## src/rtl/register_file_dual_port_if.sv

```systemverilog
// Request/response bundle for register_file_dual_port.
//   master: drives write/read requests, receives read results, error flags,
//           exported registers and update strobes.
//   slave : the register file itself.
interface register_file_dual_port_if #(
  parameter int DATA_WIDTH         = 8,
  parameter int ADDRESS_WIDTH      = 4,
  parameter int EXPORTED_REGISTERS = 4
);
  logic                                     write_enable;
  logic [ADDRESS_WIDTH-1:0]                 write_address;
  logic [DATA_WIDTH-1:0]                    write_data;
  logic [DATA_WIDTH-1:0]                    write_mask;
  logic                                     read_enable;
  logic [ADDRESS_WIDTH-1:0]                 read_address;
  logic [DATA_WIDTH-1:0]                    read_data;
  logic                                     read_data_valid;
  logic                                     read_error;
  logic                                     write_error;
  logic [EXPORTED_REGISTERS*DATA_WIDTH-1:0] registers_out;
  logic [EXPORTED_REGISTERS-1:0]            update_strobe;

  modport master (
    output write_enable, write_address, write_data, write_mask,
           read_enable, read_address,
    input  read_data, read_data_valid, read_error, write_error,
           registers_out, update_strobe
  );

  modport slave (
    input  write_enable, write_address, write_data, write_mask,
           read_enable, read_address,
    output read_data, read_data_valid, read_error, write_error,
           registers_out, update_strobe
  );
endinterface

```

## src/rtl/register_file_dual_port.sv

```systemverilog
// Dual-port register file: one masked write and one read per cycle, with
// write-first bypass on same-address collisions, range checking on both
// ports, and the low EXPORTED_REGISTERS registers exported as a flat bus with
// per-register one-cycle update strobes.
// Ports:
//   clk   - rising-edge clock
//   reset - synchronous, active-low
//   bus   - register_file_dual_port_if.slave (requests in, results out)
module register_file_dual_port #(
  parameter int DATA_WIDTH          = 8,
  parameter int REGISTER_FILE_DEPTH = 16,
  parameter int EXPORTED_REGISTERS  = 4
) (
  input  logic                     clk,
  input  logic                     reset,
  register_file_dual_port_if.slave bus
);
  localparam int ADDRESS_WIDTH = $clog2(REGISTER_FILE_DEPTH);
  // One extra bit so DEPTH itself is representable for the range compare.
  localparam logic [ADDRESS_WIDTH:0] DEPTH_LIMIT = (ADDRESS_WIDTH + 1)'(REGISTER_FILE_DEPTH);

  logic [DATA_WIDTH-1:0] storage [REGISTER_FILE_DEPTH];

  logic                    write_in_range;
  logic                    read_in_range;
  logic                    write_accept;
  logic                    collision;
  logic [DATA_WIDTH-1:0]   write_old;
  logic [DATA_WIDTH-1:0]   write_merged;
  logic [EXPORTED_REGISTERS-1:0] strobe_next;

  logic [DATA_WIDTH-1:0]         read_data_q;
  logic                          read_data_valid_q;
  logic                          read_error_q;
  logic                          write_error_q;
  logic [EXPORTED_REGISTERS-1:0] update_strobe_q;
  logic [EXPORTED_REGISTERS*DATA_WIDTH-1:0] exported;

  always_comb begin
    write_in_range = {1'b0, bus.write_address} < DEPTH_LIMIT;
    read_in_range  = {1'b0, bus.read_address} < DEPTH_LIMIT;
    write_accept   = bus.write_enable && write_in_range;
    write_old      = write_in_range ? storage[bus.write_address] : '0;
    write_merged   = (write_old & ~bus.write_mask) | (bus.write_data & bus.write_mask);
    // Write-first: a read of the register being written sees the merged value.
    collision      = write_accept && bus.read_enable &&
                     (bus.write_address == bus.read_address);
    strobe_next    = '0;
    for (int unsigned k = 0; k < EXPORTED_REGISTERS; k++) begin
      strobe_next[k] = write_accept && (bus.write_address == ADDRESS_WIDTH'(k));
    end
  end

  always_ff @(posedge clk) begin
    if (!reset) begin
      for (int unsigned i = 0; i < REGISTER_FILE_DEPTH; i++) begin
        storage[i] <= '0;
      end
      read_data_q       <= '0;
      read_data_valid_q <= 1'b0;
      read_error_q      <= 1'b0;
      write_error_q     <= 1'b0;
      update_strobe_q   <= '0;
    end else begin
      if (write_accept) begin
        storage[bus.write_address] <= write_merged;
      end
      write_error_q     <= bus.write_enable && !write_in_range;
      update_strobe_q   <= strobe_next;
      read_data_valid_q <= bus.read_enable;
      read_error_q      <= bus.read_enable && !read_in_range;
      if (bus.read_enable) begin
        if (!read_in_range) begin
          read_data_q <= '0;
        end else if (collision) begin
          read_data_q <= write_merged;
        end else begin
          read_data_q <= storage[bus.read_address];
        end
      end
    end
  end

  always_comb begin
    exported = '0;
    for (int unsigned k = 0; k < EXPORTED_REGISTERS; k++) begin
      exported[k*DATA_WIDTH +: DATA_WIDTH] = storage[k];
    end
  end

  assign bus.read_data       = read_data_q;
  assign bus.read_data_valid = read_data_valid_q;
  assign bus.read_error      = read_error_q;
  assign bus.write_error     = write_error_q;
  assign bus.update_strobe   = update_strobe_q;
  assign bus.registers_out   = exported;
endmodule

```

## src/flat_wrapper.sv

```systemverilog
// flat-port wrapper written by rule: the top's interface ports become plain ports
module register_file_dual_port_flat 
#(
  parameter int DATA_WIDTH          = 8,
  parameter int REGISTER_FILE_DEPTH = 16,
  parameter int EXPORTED_REGISTERS  = 4
)
  (clk, reset, bus_write_enable, bus_write_address, bus_write_data, bus_write_mask, bus_read_enable, bus_read_address, bus_read_data, bus_read_data_valid, bus_read_error, bus_write_error, bus_registers_out, bus_update_strobe);
  register_file_dual_port_if #(.DATA_WIDTH(DATA_WIDTH), .ADDRESS_WIDTH(4), .EXPORTED_REGISTERS(EXPORTED_REGISTERS)) bus_i ();
  input  logic clk;
  input  logic reset;
  input wire logic [$bits(bus_i.write_enable)-1:0] bus_write_enable;
  input wire logic [$bits(bus_i.write_address)-1:0] bus_write_address;
  input wire logic [$bits(bus_i.write_data)-1:0] bus_write_data;
  input wire logic [$bits(bus_i.write_mask)-1:0] bus_write_mask;
  input wire logic [$bits(bus_i.read_enable)-1:0] bus_read_enable;
  input wire logic [$bits(bus_i.read_address)-1:0] bus_read_address;
  output wire logic [$bits(bus_i.read_data)-1:0] bus_read_data;
  output wire logic [$bits(bus_i.read_data_valid)-1:0] bus_read_data_valid;
  output wire logic [$bits(bus_i.read_error)-1:0] bus_read_error;
  output wire logic [$bits(bus_i.write_error)-1:0] bus_write_error;
  output wire logic [$bits(bus_i.registers_out)-1:0] bus_registers_out;
  output wire logic [$bits(bus_i.update_strobe)-1:0] bus_update_strobe;
  assign bus_i.write_enable = bus_write_enable;
  assign bus_i.write_address = bus_write_address;
  assign bus_i.write_data = bus_write_data;
  assign bus_i.write_mask = bus_write_mask;
  assign bus_i.read_enable = bus_read_enable;
  assign bus_i.read_address = bus_read_address;
  assign bus_read_data = bus_i.read_data;
  assign bus_read_data_valid = bus_i.read_data_valid;
  assign bus_read_error = bus_i.read_error;
  assign bus_write_error = bus_i.write_error;
  assign bus_registers_out = bus_i.registers_out;
  assign bus_update_strobe = bus_i.update_strobe;
  register_file_dual_port #(.DATA_WIDTH(DATA_WIDTH), .REGISTER_FILE_DEPTH(REGISTER_FILE_DEPTH), .EXPORTED_REGISTERS(EXPORTED_REGISTERS)) u_core (.clk(clk), .reset(reset), .bus(bus_i));
endmodule
```

## config.mk

```make
export PLATFORM = ihp-sg13g2
export DESIGN_NAME = register_file_dual_port_flat
export DESIGN_NICKNAME = d
export VERILOG_FILES = /design/src/rtl/register_file_dual_port_if.sv /design/src/rtl/register_file_dual_port.sv /design/src/flat_wrapper.sv
export SDC_FILE = /design/constraint.sdc
export NUM_CORES = 1
export LEC_CHECK = 0
export ABC_AREA = 1
export BUFFER_PORTS_ARGS = -buffer_cell sg13g2_buf_2
export CORE_MARGIN = 17
export CORE_UTILIZATION = 51
export CTS_CLUSTER_SIZE = 7
export DETAILED_ROUTE_END_ITERATION = 10
export GPL_TIMING_DRIVEN = 0
export MAX_ROUTING_LAYER = Metal4
export PLACE_DENSITY = 0.74
export SYNTH_ARGS = -nofsm -noshare
export SYNTH_HDL_FRONTEND = slang
export SYNTH_SLANG_ARGS = --single-unit
```

## constraint.sdc

```tcl
create_clock -name clk -period 1.1 [get_ports clk]
set_input_delay 0.055 -clock clk [delete_from_list [all_inputs] [get_ports clk]]
set_output_delay 0.055 -clock clk [all_outputs]
set_load 0.05 [all_outputs]
```

==> results.txt, run 1 <==
The run finished, with violations left. The checks that failed: fanout limit, setup timing. The first global-routing pass estimated 65.2 mm of wire.

The count of yosys warnings during synthesis is 1. The number of inserted filler cells in the final layout is 1348. The amount of wire on Metal4 after detailed routing came out at 5.76 mm.

In this run, CTS created clock tree buffers numbering 49. The largest driver fanout on the critical path is 6. The maximum level of the CTS H-tree came out at 5. Entering global routing, the biggest net connects 17 pins. Final hold analysis gives a worst-case slack of 84.3 ps.

The total routed wirelength came out at 45.6 mm. Relative to the synthesized area, the layout overhead comes to 36.5%. The sequential standard cell area came out at 7000 sq um. After technology mapping, the gate count stands at 1072. For this block, wires on Metal2 add up to 19.8 mm. The first-pass iteration count of the detailed router came out at 5.

The xor/xnor share of the synthesized area is 0.196%. The final core utilization came out at 71.7%. The top cell type by area accounts for 46.6% of the synthesized area. The clock passes through at most 3 buffers.

The number of unique standard cell types used by synthesis is 29. The least setup slack across all paths after layout is -51.1 ps. TritonCTS built the clock tree. For this run the aggregate overflow at the end of global routing stands at 0. The setup violation total in the final timing report is 34. The endpoint type of the worst setup path is a flip-flop. The synthesized netlist devotes 25.6% of its cell area to simple gates.

The multi-input combinational cells in the finished layout cover a total of 6690 sq um. The headroom to the max-slew limit is 82.6%. For this run, the top clock speed supported by timing is 0.869 GHz. The capture point of the worst reg-to-reg path is u_core.storage[10][3].

The number of vias per cell came out at 6.27. After synthesis, the largest family of logic cells by area is simple AND/OR/NAND/NOR gates. Summed over all failing endpoints, the final setup total negative slack is -856 ps. The number of top-level pins came out at 75. The longest individual stage delay on the worst path came out at 200 ps. The signal on the critical path passes through inv_2 > o21ai_1 > nor2_1 > nor2_2 > nor2_2 > nand3_1 > nand2_2 > buf_2 > buf_8 > o21ai_1. After clock tree synthesis, the clock-pin slew on the worst setup and hold paths is 30 ps. The TritonCTS sink count is 141. The kind of cell with the highest combined delay along the critical path is simple AND/OR/NAND/NOR gates. The post-placement cell area is 16800 sq um. The kind of launch point of the worst setup path is a flip-flop.

The number of antenna violations at the first check in global routing came out at 0. The routability congestion estimate from global placement came out at 0.664. In this run the critical register-to-register path is launched from u_core.storage[10][3]. The overall fraction of global-route tracks in use is 19.6%. The die footprint came out at 41800 sq um. The most numerous cell in the Yosys netlist is sg13g2_nand2_1.

The count of input and output buffers is 65. The DRC violations left came out at 0. The sequential share of the synthesized area came out at 46.6%. The number of global-route vias before repair came out at 8500.

The later pin in the worst-skew pair is clocked with a latency of 370 ps. The power per unit of standard cell area is 723 nW/um^2. The max-slew violation count is 0. The multiplexer share of the synthesized area came out at 0%. The Metal3 layer wire length in the routed design is 20.0 mm.

The slew at the pin closest to its max-slew limit is 435 ps. The number of hold-slack violations in the final timing report came out at 0. The initial utilization of the core area, before any placement, comes to 52.5%. The path type of the worst setup path is flip-flop to flip-flop.

The peak supply drop came out at 23400 uV. The highest routed metal layer is Metal4. The number of synthesized register bits came out at 141.

The data required time of the critical path is 1340 ps. The class of the worst hold path is input pin to flip-flop. The cell at the root of the clock tree is sg13g2_buf_8. The clock period minus final worst setup slack came out at 1150 ps. The count of buffering cells on the critical path with inverters included is 3. sg13g2_dfrbpq_1 takes more of the synthesized area than any other cell.

The cell area after layout is 20300 sq um. Summing the areas of all compound-gate instances in the mapped netlist gives 18.5% of the synthesized area. The largest individual stage delay along the critical path comes from the cell sg13g2_dfrbpq_2. The length in cells of the worst reg-to-reg path is 10. The setup slack of the worst register-to-register path came out at -50 ps.

The worst endpoint data arrival time came out at 1390 ps. The estimated wirelength of the detail-placed design came out at 33.6 mm. Summed over all cells, the static leakage comes to 647 nW.

The horizontal die dimension came out at 205 um. For this run, the leading register cell type out of synthesis is sg13g2_dfrbpq_1. The synthesized area per cell came out at 13.8 sq um. Max-cap violations in this run came to 0. Setup repair after global routing could not meet its margin everywhere. The hold-critical path depth is 6. The well tap count came out at 0. The hold-critical path endpoint is u_core.bus.read_data[6]. The post-route clock period utilization is 105%. The origin of the worst min-delay path is bus_write_mask[6]. The antenna diode instance count is 0.

The overall die height came out at 205 um. The detailed-route wire length per cell is 30.7 um. The count of vias placed by the detailed router is 9297.

The post-route netlist has 22.8% of its cells at a drive strength greater than 1. After floorplanning, the core was divided into 44 placement rows. The commonest cells after synthesis are sg13g2_nand2_1, sg13g2_o21ai_1, sg13g2_dfrbpq_1, sg13g2_nor2_1, sg13g2_inv_1. The netlist area before placement is 14800 sq um. The net count reported at finish is 1500. Ranked by total cell area, the synthesized netlist is headed by sg13g2_dfrbpq_1, sg13g2_o21ai_1, sg13g2_nand2_1. The overall power of the completed layout is 0.0146 W. The number of nets with antenna violations after detailed routing came out at 0. The number of violations reported at the end of detailed-routing iteration 0 came out at 997. On the final layout, the worst clock skew is 7.17 ps. The number of max-fanout violations in the final report came to 1. The area inside the core boundary is 28300 sq um.
[where the power goes]
part / switching, W / internal [W]
clock network: 0.00190 / 0.00434
logic: 0.000804 / 0.000509
registers: 0.0000404 / 0.00705
total: 0.00274 / 0.0119
[worst register-to-register path, stage by stage (launching register included)]
cell and delay [ps]:
sg13g2_dfrbpq_2 200, sg13g2_inv_2 30, sg13g2_o21ai_1 60, sg13g2_nor2_1 90, sg13g2_nor2_2 60, sg13g2_nor2_2 80
sg13g2_nand3_1 150, sg13g2_nand2_2 110, sg13g2_buf_2 110, sg13g2_buf_8 80, sg13g2_o21ai_1 50
[routing by layer]
layer   track usage (%)  vias to the layer above
Metal5                -                        -
Metal4             1.79                        0
Metal3             22.3                      815
Metal2             33.8                     4157
Metal1                -                     4325
[what timing repair did]
action / 4_1_cts / 5_1_grt
gates resized for setup: 110 / 115
pin swaps: 21 / 53
hold buffers: 10 / 0
setup endpoints to repair: 136 / 130
setup buffers: 31 / 53
hold endpoints to repair: 6 / 0
[worst max-delay path by stage]
stage,depth (start not counted),start,endpoint
5_1_grt,10,u_core.storage[10][3],u_core.storage[5][3]
3_5_place_dp,16,bus_write_address[1],u_core.storage[6][1]
4_1_cts,9,u_core.storage[0][5],u_core.storage[9][5]
2_1_floorplan,9,u_core.storage[3][3],u_core.storage[14][3]
6_report,10,u_core.storage[10][3],u_core.storage[10][3]
3_3_place_gp,13,bus_write_address[1],u_core.storage[3][4]
[cell usage in the layout (no fill, tap or decap), types with 2 or more instances in the layout]
master / instances
sg13g2_nand2_1: 216
sg13g2_o21ai_1: 215
sg13g2_tiehi: 141
sg13g2_buf_1: 100
sg13g2_nor2_1: 98
sg13g2_buf_2: 93
sg13g2_dfrbpq_1: 92
sg13g2_inv_1: 78
sg13g2_nand3_1: 71
sg13g2_buf_8: 63
sg13g2_a21oi_1: 51
sg13g2_dfrbpq_2: 49
sg13g2_nor2_2: 31
sg13g2_buf_16: 30
sg13g2_a22oi_1: 24
sg13g2_nand2b_1: 22
sg13g2_nand2_2: 20
sg13g2_buf_4: 19
sg13g2_inv_2: 15
sg13g2_inv_4: 11
sg13g2_nor3_1: 11
sg13g2_dlygate4sd3_1: 10
sg13g2_a21oi_2: 5
sg13g2_nor2b_1: 5
sg13g2_a21o_1: 2
sg13g2_nand3b_1: 2
sg13g2_and2_1: 2
sg13g2_tielo: 2
[flip-flops by register name, indices dropped and copies added (netlist names)]
name,flops
u_core.storage,128
u_core.bus.read_data,8
u_core.bus.update_strobe,4
u_core.bus.read_data_valid,1
[per-stage QoR]
step           instances  setup slack, ps
2_1_floorplan       1213             18.7
3_3_place_gp        1278             -406
3_5_place_dp        1330            -1240
4_1_cts             1433           0.0272
5_1_grt             1483            -99.2
6_report            1483            -51.1
[cells by family after synthesis]
logic type | Yosys count
flops | 141
other cells | 2
buf+inv | 150
simple gates | 480
compound gates | 297
xor+xnor | 2
[area by class of cell]
type                       count  area share, %
sequential                   141           34.5
multi-input combinational    779           33.0
timing repair buffer         208           12.2
clock buffer                  49           7.43
tie                          143           5.12
buffer                        58           4.32
inverter                      92           2.97
clock inverter                13          0.349
Power figures use the tool's default switching activity.
==> inputs of run 2 (changes only) <==
- CORE_MARGIN: 17 -> 18
==> run 2 against run 1 <==
  * Cell area decreased by 0.37%
  * The run still ends with fanout limit, setup timing unresolved
  * Wire length increased by 0.68%
  * Maximum frequency decreased by 2.7%
  * Critical path depth increased by 6
  * Hold slack got worse by 44 ps
  * Combinational power about the same
  * Clock skew increased by 3.8 ps
  * Count of clock-buffer cells in the layout unchanged
  * Critical endpoint is now u_core.storage[14][3]
  * Via count increased by 0.27%
==> results.txt, run 2 (synthesized netlist as in run 1, its figures left out) <==
The run finished, with violations left. The final reports fail on fanout limit, setup timing. In this run the core area contains 44 standard-cell rows. The die covers 42700 sq um.

The busiest layer in global routing is Metal2. The number of max-fanout violations in the final report is 1. The number of CTS-inserted buffers is 49. Detailed routing inserted a total of 9322 vias.

The kind of launch point of the worst setup path is an input pin. The library cell used most frequently in the layout, excluding fill and tap cells, is sg13g2_o21ai_1. The first-pass iteration count of the detailed router came out at 5. The startpoint identified for the worst register-to-register timing path is u_core.storage[0][4]. For the pin with the worst max-slew slack, the measured transition is 507 ps. CTS placed an instance of sg13g2_buf_8 at the clock tree root. The leakage dissipation is 655 nW. The final core utilization is 71.4%.

The wire length of the first global-routing pass is 64.8 mm. Among the stages of the critical path, the cell type that occurs most often is sg13g2_buf_8. The number of flip-flops in the largest register came out at 128. The timing endpoint of the critical path is u_core.storage[14][3]. The clock drives 141 sinks. The well tap count is 0. The capture point of the worst reg-to-reg path is u_core.storage[7][4].

The global-route track usage on Metal3 is 22.5%. The clock latency reported for the late side of the worst-skew pair is 380 ps. Subtracting the final worst setup slack from the clock period gives 1180 ps. The number of violations reported at the end of detailed-routing iteration 0 came out at 956. 0 antenna diodes ended up in the layout.

The maximum level of the CTS H-tree is 5. The highest clock rate came out at 0.845 GHz. The path class of the tightest hold or removal check is input pin to flip-flop.

The share of layout cells above drive strength 1 came out at 23.3%. The setup slack of the worst register-to-register path came out at -60 ps. The global-route track usage on Metal2 came out at 32.5%. Dividing the detail-routed wire length by the instance count gives 31.1 um. The most critical setup path has its startpoint at bus_write_address[1]. The number of hold-slack violations in the final timing report came to 0.

The length in cells of the worst reg-to-reg path is 10. The worst endpoint data arrival time came out at 1430 ps. The critical path is of the input pin to flip-flop type. On the worst path, the slowest cell contributes a delay of 160 ps. Setup repair after global routing could not meet its margin everywhere. The overall die height came out at 207 um.

In this run the worst path has a maximum fanout of 8. The final setup skew came out at 11.0 ps. The area inside the core boundary is 28300 sq um. The horizontal die dimension is 207 um. The setup TNS came out at -1650 ps.

The net count reported at finish is 1491. The initial core utilization came out at 52.5%. The overall fraction of global-route tracks in use is 19.3%. The maximum clock insertion buffer count is 3. Counting buffers and inverters, the worst setup path is 16 cells deep. The data required time of the critical path came out at 1340 ps.

The number of vias per cell came out at 6.32. The area growth from synthesis to layout came out at 36.0%. Leaving out fill and tap cells, the most frequent cells in the layout are sg13g2_o21ai_1, sg13g2_nand2_1, sg13g2_tiehi, sg13g2_buf_2, sg13g2_nor2_1. Clock-pin slew was measured on the worst setup and hold paths at 20 ps. The worst setup path is captured at a flip-flop. Buffers placed on the I/O ports in this run total 65. The peak supply drop came out at 15700 uV. The setup violation total in the final timing report is 41. The number of antenna violations at the first check in global routing came out at 0. Summed over all layers, the routed wires come to 45.9 mm.

Entering global routing, the biggest net connects 17 pins. On the critical path, the stage with the largest delay is an instance of sg13g2_nand3_1. The number of max-capacitance violations reported came out at 0.

Broken down by cell family, the worst path's largest delay share belongs to buffers and inverters. The number of nets with antenna violations after detailed routing came out at 0. Counting flops per register, the top entry is u_core.storage. Detailed placement finished with a half-perimeter wire length of 33.5 mm. The clock tree from TritonCTS is built. The DRC violations left came out at 0. The number of top-level pins came out at 75. The max-slew violation count is 0. The post-route clock period utilization came out at 108%. The Metal4 usage in global routing came out at 1.86%. In this run the tightest slew margin relative to its limit is 79.8%. The power per unit of standard cell area is 729 nW/um^2. The critical path contains buffers and inverters numbering 9 combined. In the post-route analysis, the smallest setup slack over all paths is -83.4 ps. The number of global-route vias before repair is 8425. The routability congestion estimate from global placement is 0.653. The overflow left after global routing came out at 0. The signal on the critical path passes through buf_2 > buf_8 > buf_16 > nand2_2 > buf_8 > inv_4 > buf_8 > buf_8 > a22oi_1 > nand2_1 > a21oi_1 > nand3_1 > nand2_2 > buf_8 > buf_16 > o21ai_1.
run 2: changes by cell type in the layout (fill, tap and decap cells not counted), sizes merged:
cell         change
buf              -8
dlygate4sd3      -1
run 2: per-stage QoR:
stage / total power, W / cells / hold slack [ps] / instance area [sq um] / setup WS, ps
after floorplan: 0.00775 / 1213 / 254 / 15900 / 18.7
after global placement: 0.00806 / 1278 / 279 / 16400 / -417
after detailed placement: 0.00812 / 1330 / 239 / 16800 / -1230
after CTS: 0.0145 / 1427 / 4.61 / 19200 / -6.20
after global routing: 0.0150 / 1474 / 26.4 / 20200 / -156
final: 0.0147 / 1474 / 40.1 / 20200 / -83.4
run 2: cell type report:
class | instances | area [sq um]
buffer | 57 | 831
clock inverter | 13 | 70.8
inverter | 92 | 601
fill | 1346 | 8080
multi-input combinational | 779 | 6710
clock buffer | 49 | 1500
timing repair buffer | 200 | 2420
tie | 143 | 1040
sequential | 141 | 7000
run 2: where the power goes:
| group | internal (W) | switching (W) | total [W] |
|---|---|---|---|
| combinational | 0.000505 | 0.000811 | 0.00132 |
| sequential | 0.00705 | 0.0000405 | 0.00709 |
| clock | 0.00435 | 0.00195 | 0.00630 |
| total | 0.0119 | 0.00280 | 0.0147 |
run 2: worst min-delay path: stages:
cell	delay, ps
sg13g2_buf_2	100
sg13g2_buf_1	140
sg13g2_nand2_1	60
sg13g2_inv_1	30
run 2: routing by layer:
layer | part of all wire [%] | vias to the layer above | wire [um]
Metal3 | 45 | 767 | 20400
Metal5 | 0 | - | 0
Metal1 | - | 4308 | -
Metal4 | 12 | 0 | 5380
Metal2 | 44 | 4247 | 20100
run 2: worst min path at each step:
stage                         start                         end  slack [ps]  depth (start not counted)
2_1_floorplan     bus_write_mask[1]     u_core.bus.read_data[1]         250                          3
3_3_place_gp   u_core.storage[9][0]        u_core.storage[9][0]         280                          2
3_5_place_dp        bus_read_enable  u_core.bus.read_data_valid         240                          3
4_1_cts           bus_write_data[4]     u_core.bus.read_data[4]           5                          4
5_1_grt                       reset  u_core.bus.read_data_valid          30                          4
6_report                      reset  u_core.bus.read_data_valid          40                          4
run 2: timing repair:
item | in CTS | in global routing
hold buffers | 8 | 1
pin swaps | 28 | 49
gates resized for setup | 115 | 113
hold endpoints to repair | 6 | 1
setup buffers | 27 | 49
endpoints found under the setup margin | 136 | 131
==> inputs of run 3 (changes only) <==
- SKIP_LAST_GASP: not set -> 1
==> run 3 against run 2 <==
  * The run still ends with fanout limit, setup timing unresolved
  * Sequential cell count is the same
  * Final cell count shrank 0.14%
  * Critical path depth stayed put
==> results.txt, run 3 (synthesized netlist as in run 1, its figures left out) <==
The run finished, with violations left. The final reports fail on fanout limit, setup timing. The number of max-capacitance violations reported came out at 0. In this run the critical register-to-register path is captured at u_core.storage[14][3]. The overall die height came out at 207 um.

For this run, the share of the core covered by cells in the final layout is 71.5%. The number of antenna violations at the first check in global routing came out at 0. The max-slew violation count is 0. The highest layer touched by signal routing is Metal4. The number of max-fanout violations in the final report is 1.

The clock passes through at most 3 buffers. The startpoint identified for the worst register-to-register timing path is u_core.storage[3][3]. The estimated wirelength of the detail-placed design is 33.5 mm.

TritonCTS built the clock tree. The hold-critical path depth is 4. The highest clock rate came out at 0.838 GHz.

Leaving out fill and tap cells, the most frequent cell in the layout is sg13g2_o21ai_1. The cell at the root of the clock tree is sg13g2_buf_8. After detailed routing, the number of remaining DRC violations is 0. In the layout the commonest cells are sg13g2_o21ai_1, sg13g2_nand2_1, sg13g2_tiehi, sg13g2_buf_2, sg13g2_nor2_1.

Relative to the synthesized area, the layout overhead comes to 36.2%. The number of inserted filler cells in the final layout came out at 1341. The number of top-level pins is 75. Once detail routing completed, the nets flagged for antenna violations numbered 0. The final setup skew came out at 10.2 ps. The amount of wire on Metal4 after detailed routing came out at 5.60 mm.

The number of vias per cell came out at 6.38. Counting cells, the worst reg-to-reg path comes to 10. The area inside the core boundary is 28300 sq um. The clock slew at the register clock pins of the worst setup and hold paths came out at 30 ps.

The number of hold-slack violations in the final timing report is 0. The clock latency reported for the late side of the worst-skew pair came out at 380 ps. Subtracting the final worst setup slack from the clock period gives 1190 ps. Setup total negative slack on the finished layout was measured at -1330 ps.

The routability congestion estimate from global placement came out at 0.653. The endpoint type of the worst setup path is a flip-flop. The floorplan step defined a die boundary enclosing 42700 sq um. The leakage dissipation came out at 655 nW. The count of vias placed by the detailed router is 9387.

The well tap count is 0. The TritonCTS sink count came out at 141. For this design the ratio of total power to cell area is 729 nW/um^2. The worst setup path is launched from an input pin. The overflow left after global routing is 0. The H-tree was split into 5 levels. The worst endpoint data arrival time came out at 1440 ps.

The slew at the pin closest to its max-slew limit is 512 ps. Setup repair after global routing could not meet its margin everywhere. The post-route clock period utilization came out at 109%.

The setup slack of the worst register-to-register path came out at -70 ps. The number of flip-flops in the largest register came out at 128. The repair_antennas step left the layout with diodes totalling 0. The headroom to the max-slew limit is 79.6%. In this run the tool buffered the top-level ports with 65 buffer cells. The detailed router put a total of 20.0 mm of wire on Metal2.

In this run the worst path has a maximum fanout of 8. The min-delay analysis places its worst path in the category input pin to flip-flop. For this run, the post-layout net count is 1489. The least setup slack across all paths after layout is -93.9 ps.

The number of violations reported at the end of detailed-routing iteration 0 is 955. The number of global-route vias before repair came out at 8423. The register bank with the most flops is u_core.storage.

In this run, CTS created clock tree buffers numbering 49. The setup path with the least slack is of type input pin to flip-flop. The total routed wirelength came out at 46.0 mm. The horizontal die dimension came out at 207 um.

The Metal3 layer wire length in the routed design is 20.4 mm. The largest net degree at the start of global routing is 17. The first-pass iteration count of the detailed router came out at 5. The hold-critical path endpoint is u_core.bus.read_data_valid. The peak supply drop is 20400 uV. The overall fraction of global-route tracks in use is 19.3%. The post-route netlist has 23.6% of its cells at a drive strength greater than 1.

The wire length of the first global-routing pass came out at 64.8 mm. The data required time of the critical path came out at 1350 ps. The detailed-route wire length per cell came out at 31.3 um. The floorplan has 44 rows. For this configuration, the core starts out at a cell density of 52.5%.

In this run the most critical hold path is launched from reset. The setup violation total in the final timing report came out at 35.
-- run 3: report_power, final --
part	total [W]	internal, W	switching, W
Combinational	0.00133	0.000512	0.000813
Clock	0.00631	0.00435	0.00196
Sequential	0.00709	0.00705	0.0000403
-- run 3: critical path, cell delays in order --
cell	delay, ps
sg13g2_buf_2	70
sg13g2_buf_8	80
sg13g2_buf_16	70
sg13g2_nand2_2	50
sg13g2_buf_8	90
sg13g2_inv_4	50
sg13g2_buf_8	90
sg13g2_buf_8	90
sg13g2_a22oi_1	80
sg13g2_nand2_1	100
sg13g2_a21oi_1	90
sg13g2_nand3_1	160
sg13g2_nand2_2	130
sg13g2_buf_8	110
sg13g2_buf_16	70
sg13g2_o21ai_1	60
-- run 3: what timing repair did --
item                                    CTS  global route
gates resized for setup                 106           129
pin swaps                                25            54
endpoints found under the hold margin     6             1
setup buffers                            27            47
hold buffers                              8             1
endpoints found under the setup margin  136           132
-- run 3: layer usage --
layer,track usage [%],up-vias
Metal1,-,4304
Metal2,32.5,4254
Metal3,22.5,829
Metal4,1.86,0
Metal5,-,-
-- run 3: worst max-delay path by stage --
stage	from	to	slack, ps
6_report	bus_write_address[1]	u_core.storage[14][3]	-90
5_1_grt	u_core.storage[0][4]	u_core.storage[6][4]	-160
4_1_cts	u_core.storage[9][0]	u_core.storage[6][0]	-30
3_5_place_dp	bus_write_address[1]	u_core.storage[2][0]	-1230
3_3_place_gp	bus_write_address[1]	u_core.storage[7][4]	-420
2_1_floorplan	u_core.storage[3][3]	u_core.storage[14][3]	20
-- run 3: per-stage QoR --
| step | hold slack, ps | total power, W | cell area, sq um | setup slack, ps | cells |
|---|---|---|---|---|---|
| 2_1_floorplan | 254 | 0.00775 | 15900 | 18.7 | 1213 |
| 3_3_place_gp | 279 | 0.00806 | 16400 | -417 | 1278 |
| 3_5_place_dp | 239 | 0.00812 | 16800 | -1230 | 1330 |
| 4_1_cts | 4.61 | 0.0145 | 19200 | -31.4 | 1427 |
| 5_1_grt | 26.4 | 0.0150 | 20200 | -160 | 1472 |
| 6_report | 41.5 | 0.0147 | 20200 | -93.9 | 1472 |
-- run 3: layout make-up --
type / instances / area, sq um / area share, %
plain buffers: 57 / 831 / 4.11
clock buffers: 49 / 1500 / 7.45
clock inverters: 13 / 70.8 / 0.350
inverters: 92 / 599 / 2.96
multi-input cells: 779 / 6720 / 33.3
flip-flops and latches: 141 / 7010 / 34.7
tie cells: 143 / 1040 / 5.14
repair buffers: 198 / 2430 / 12.1
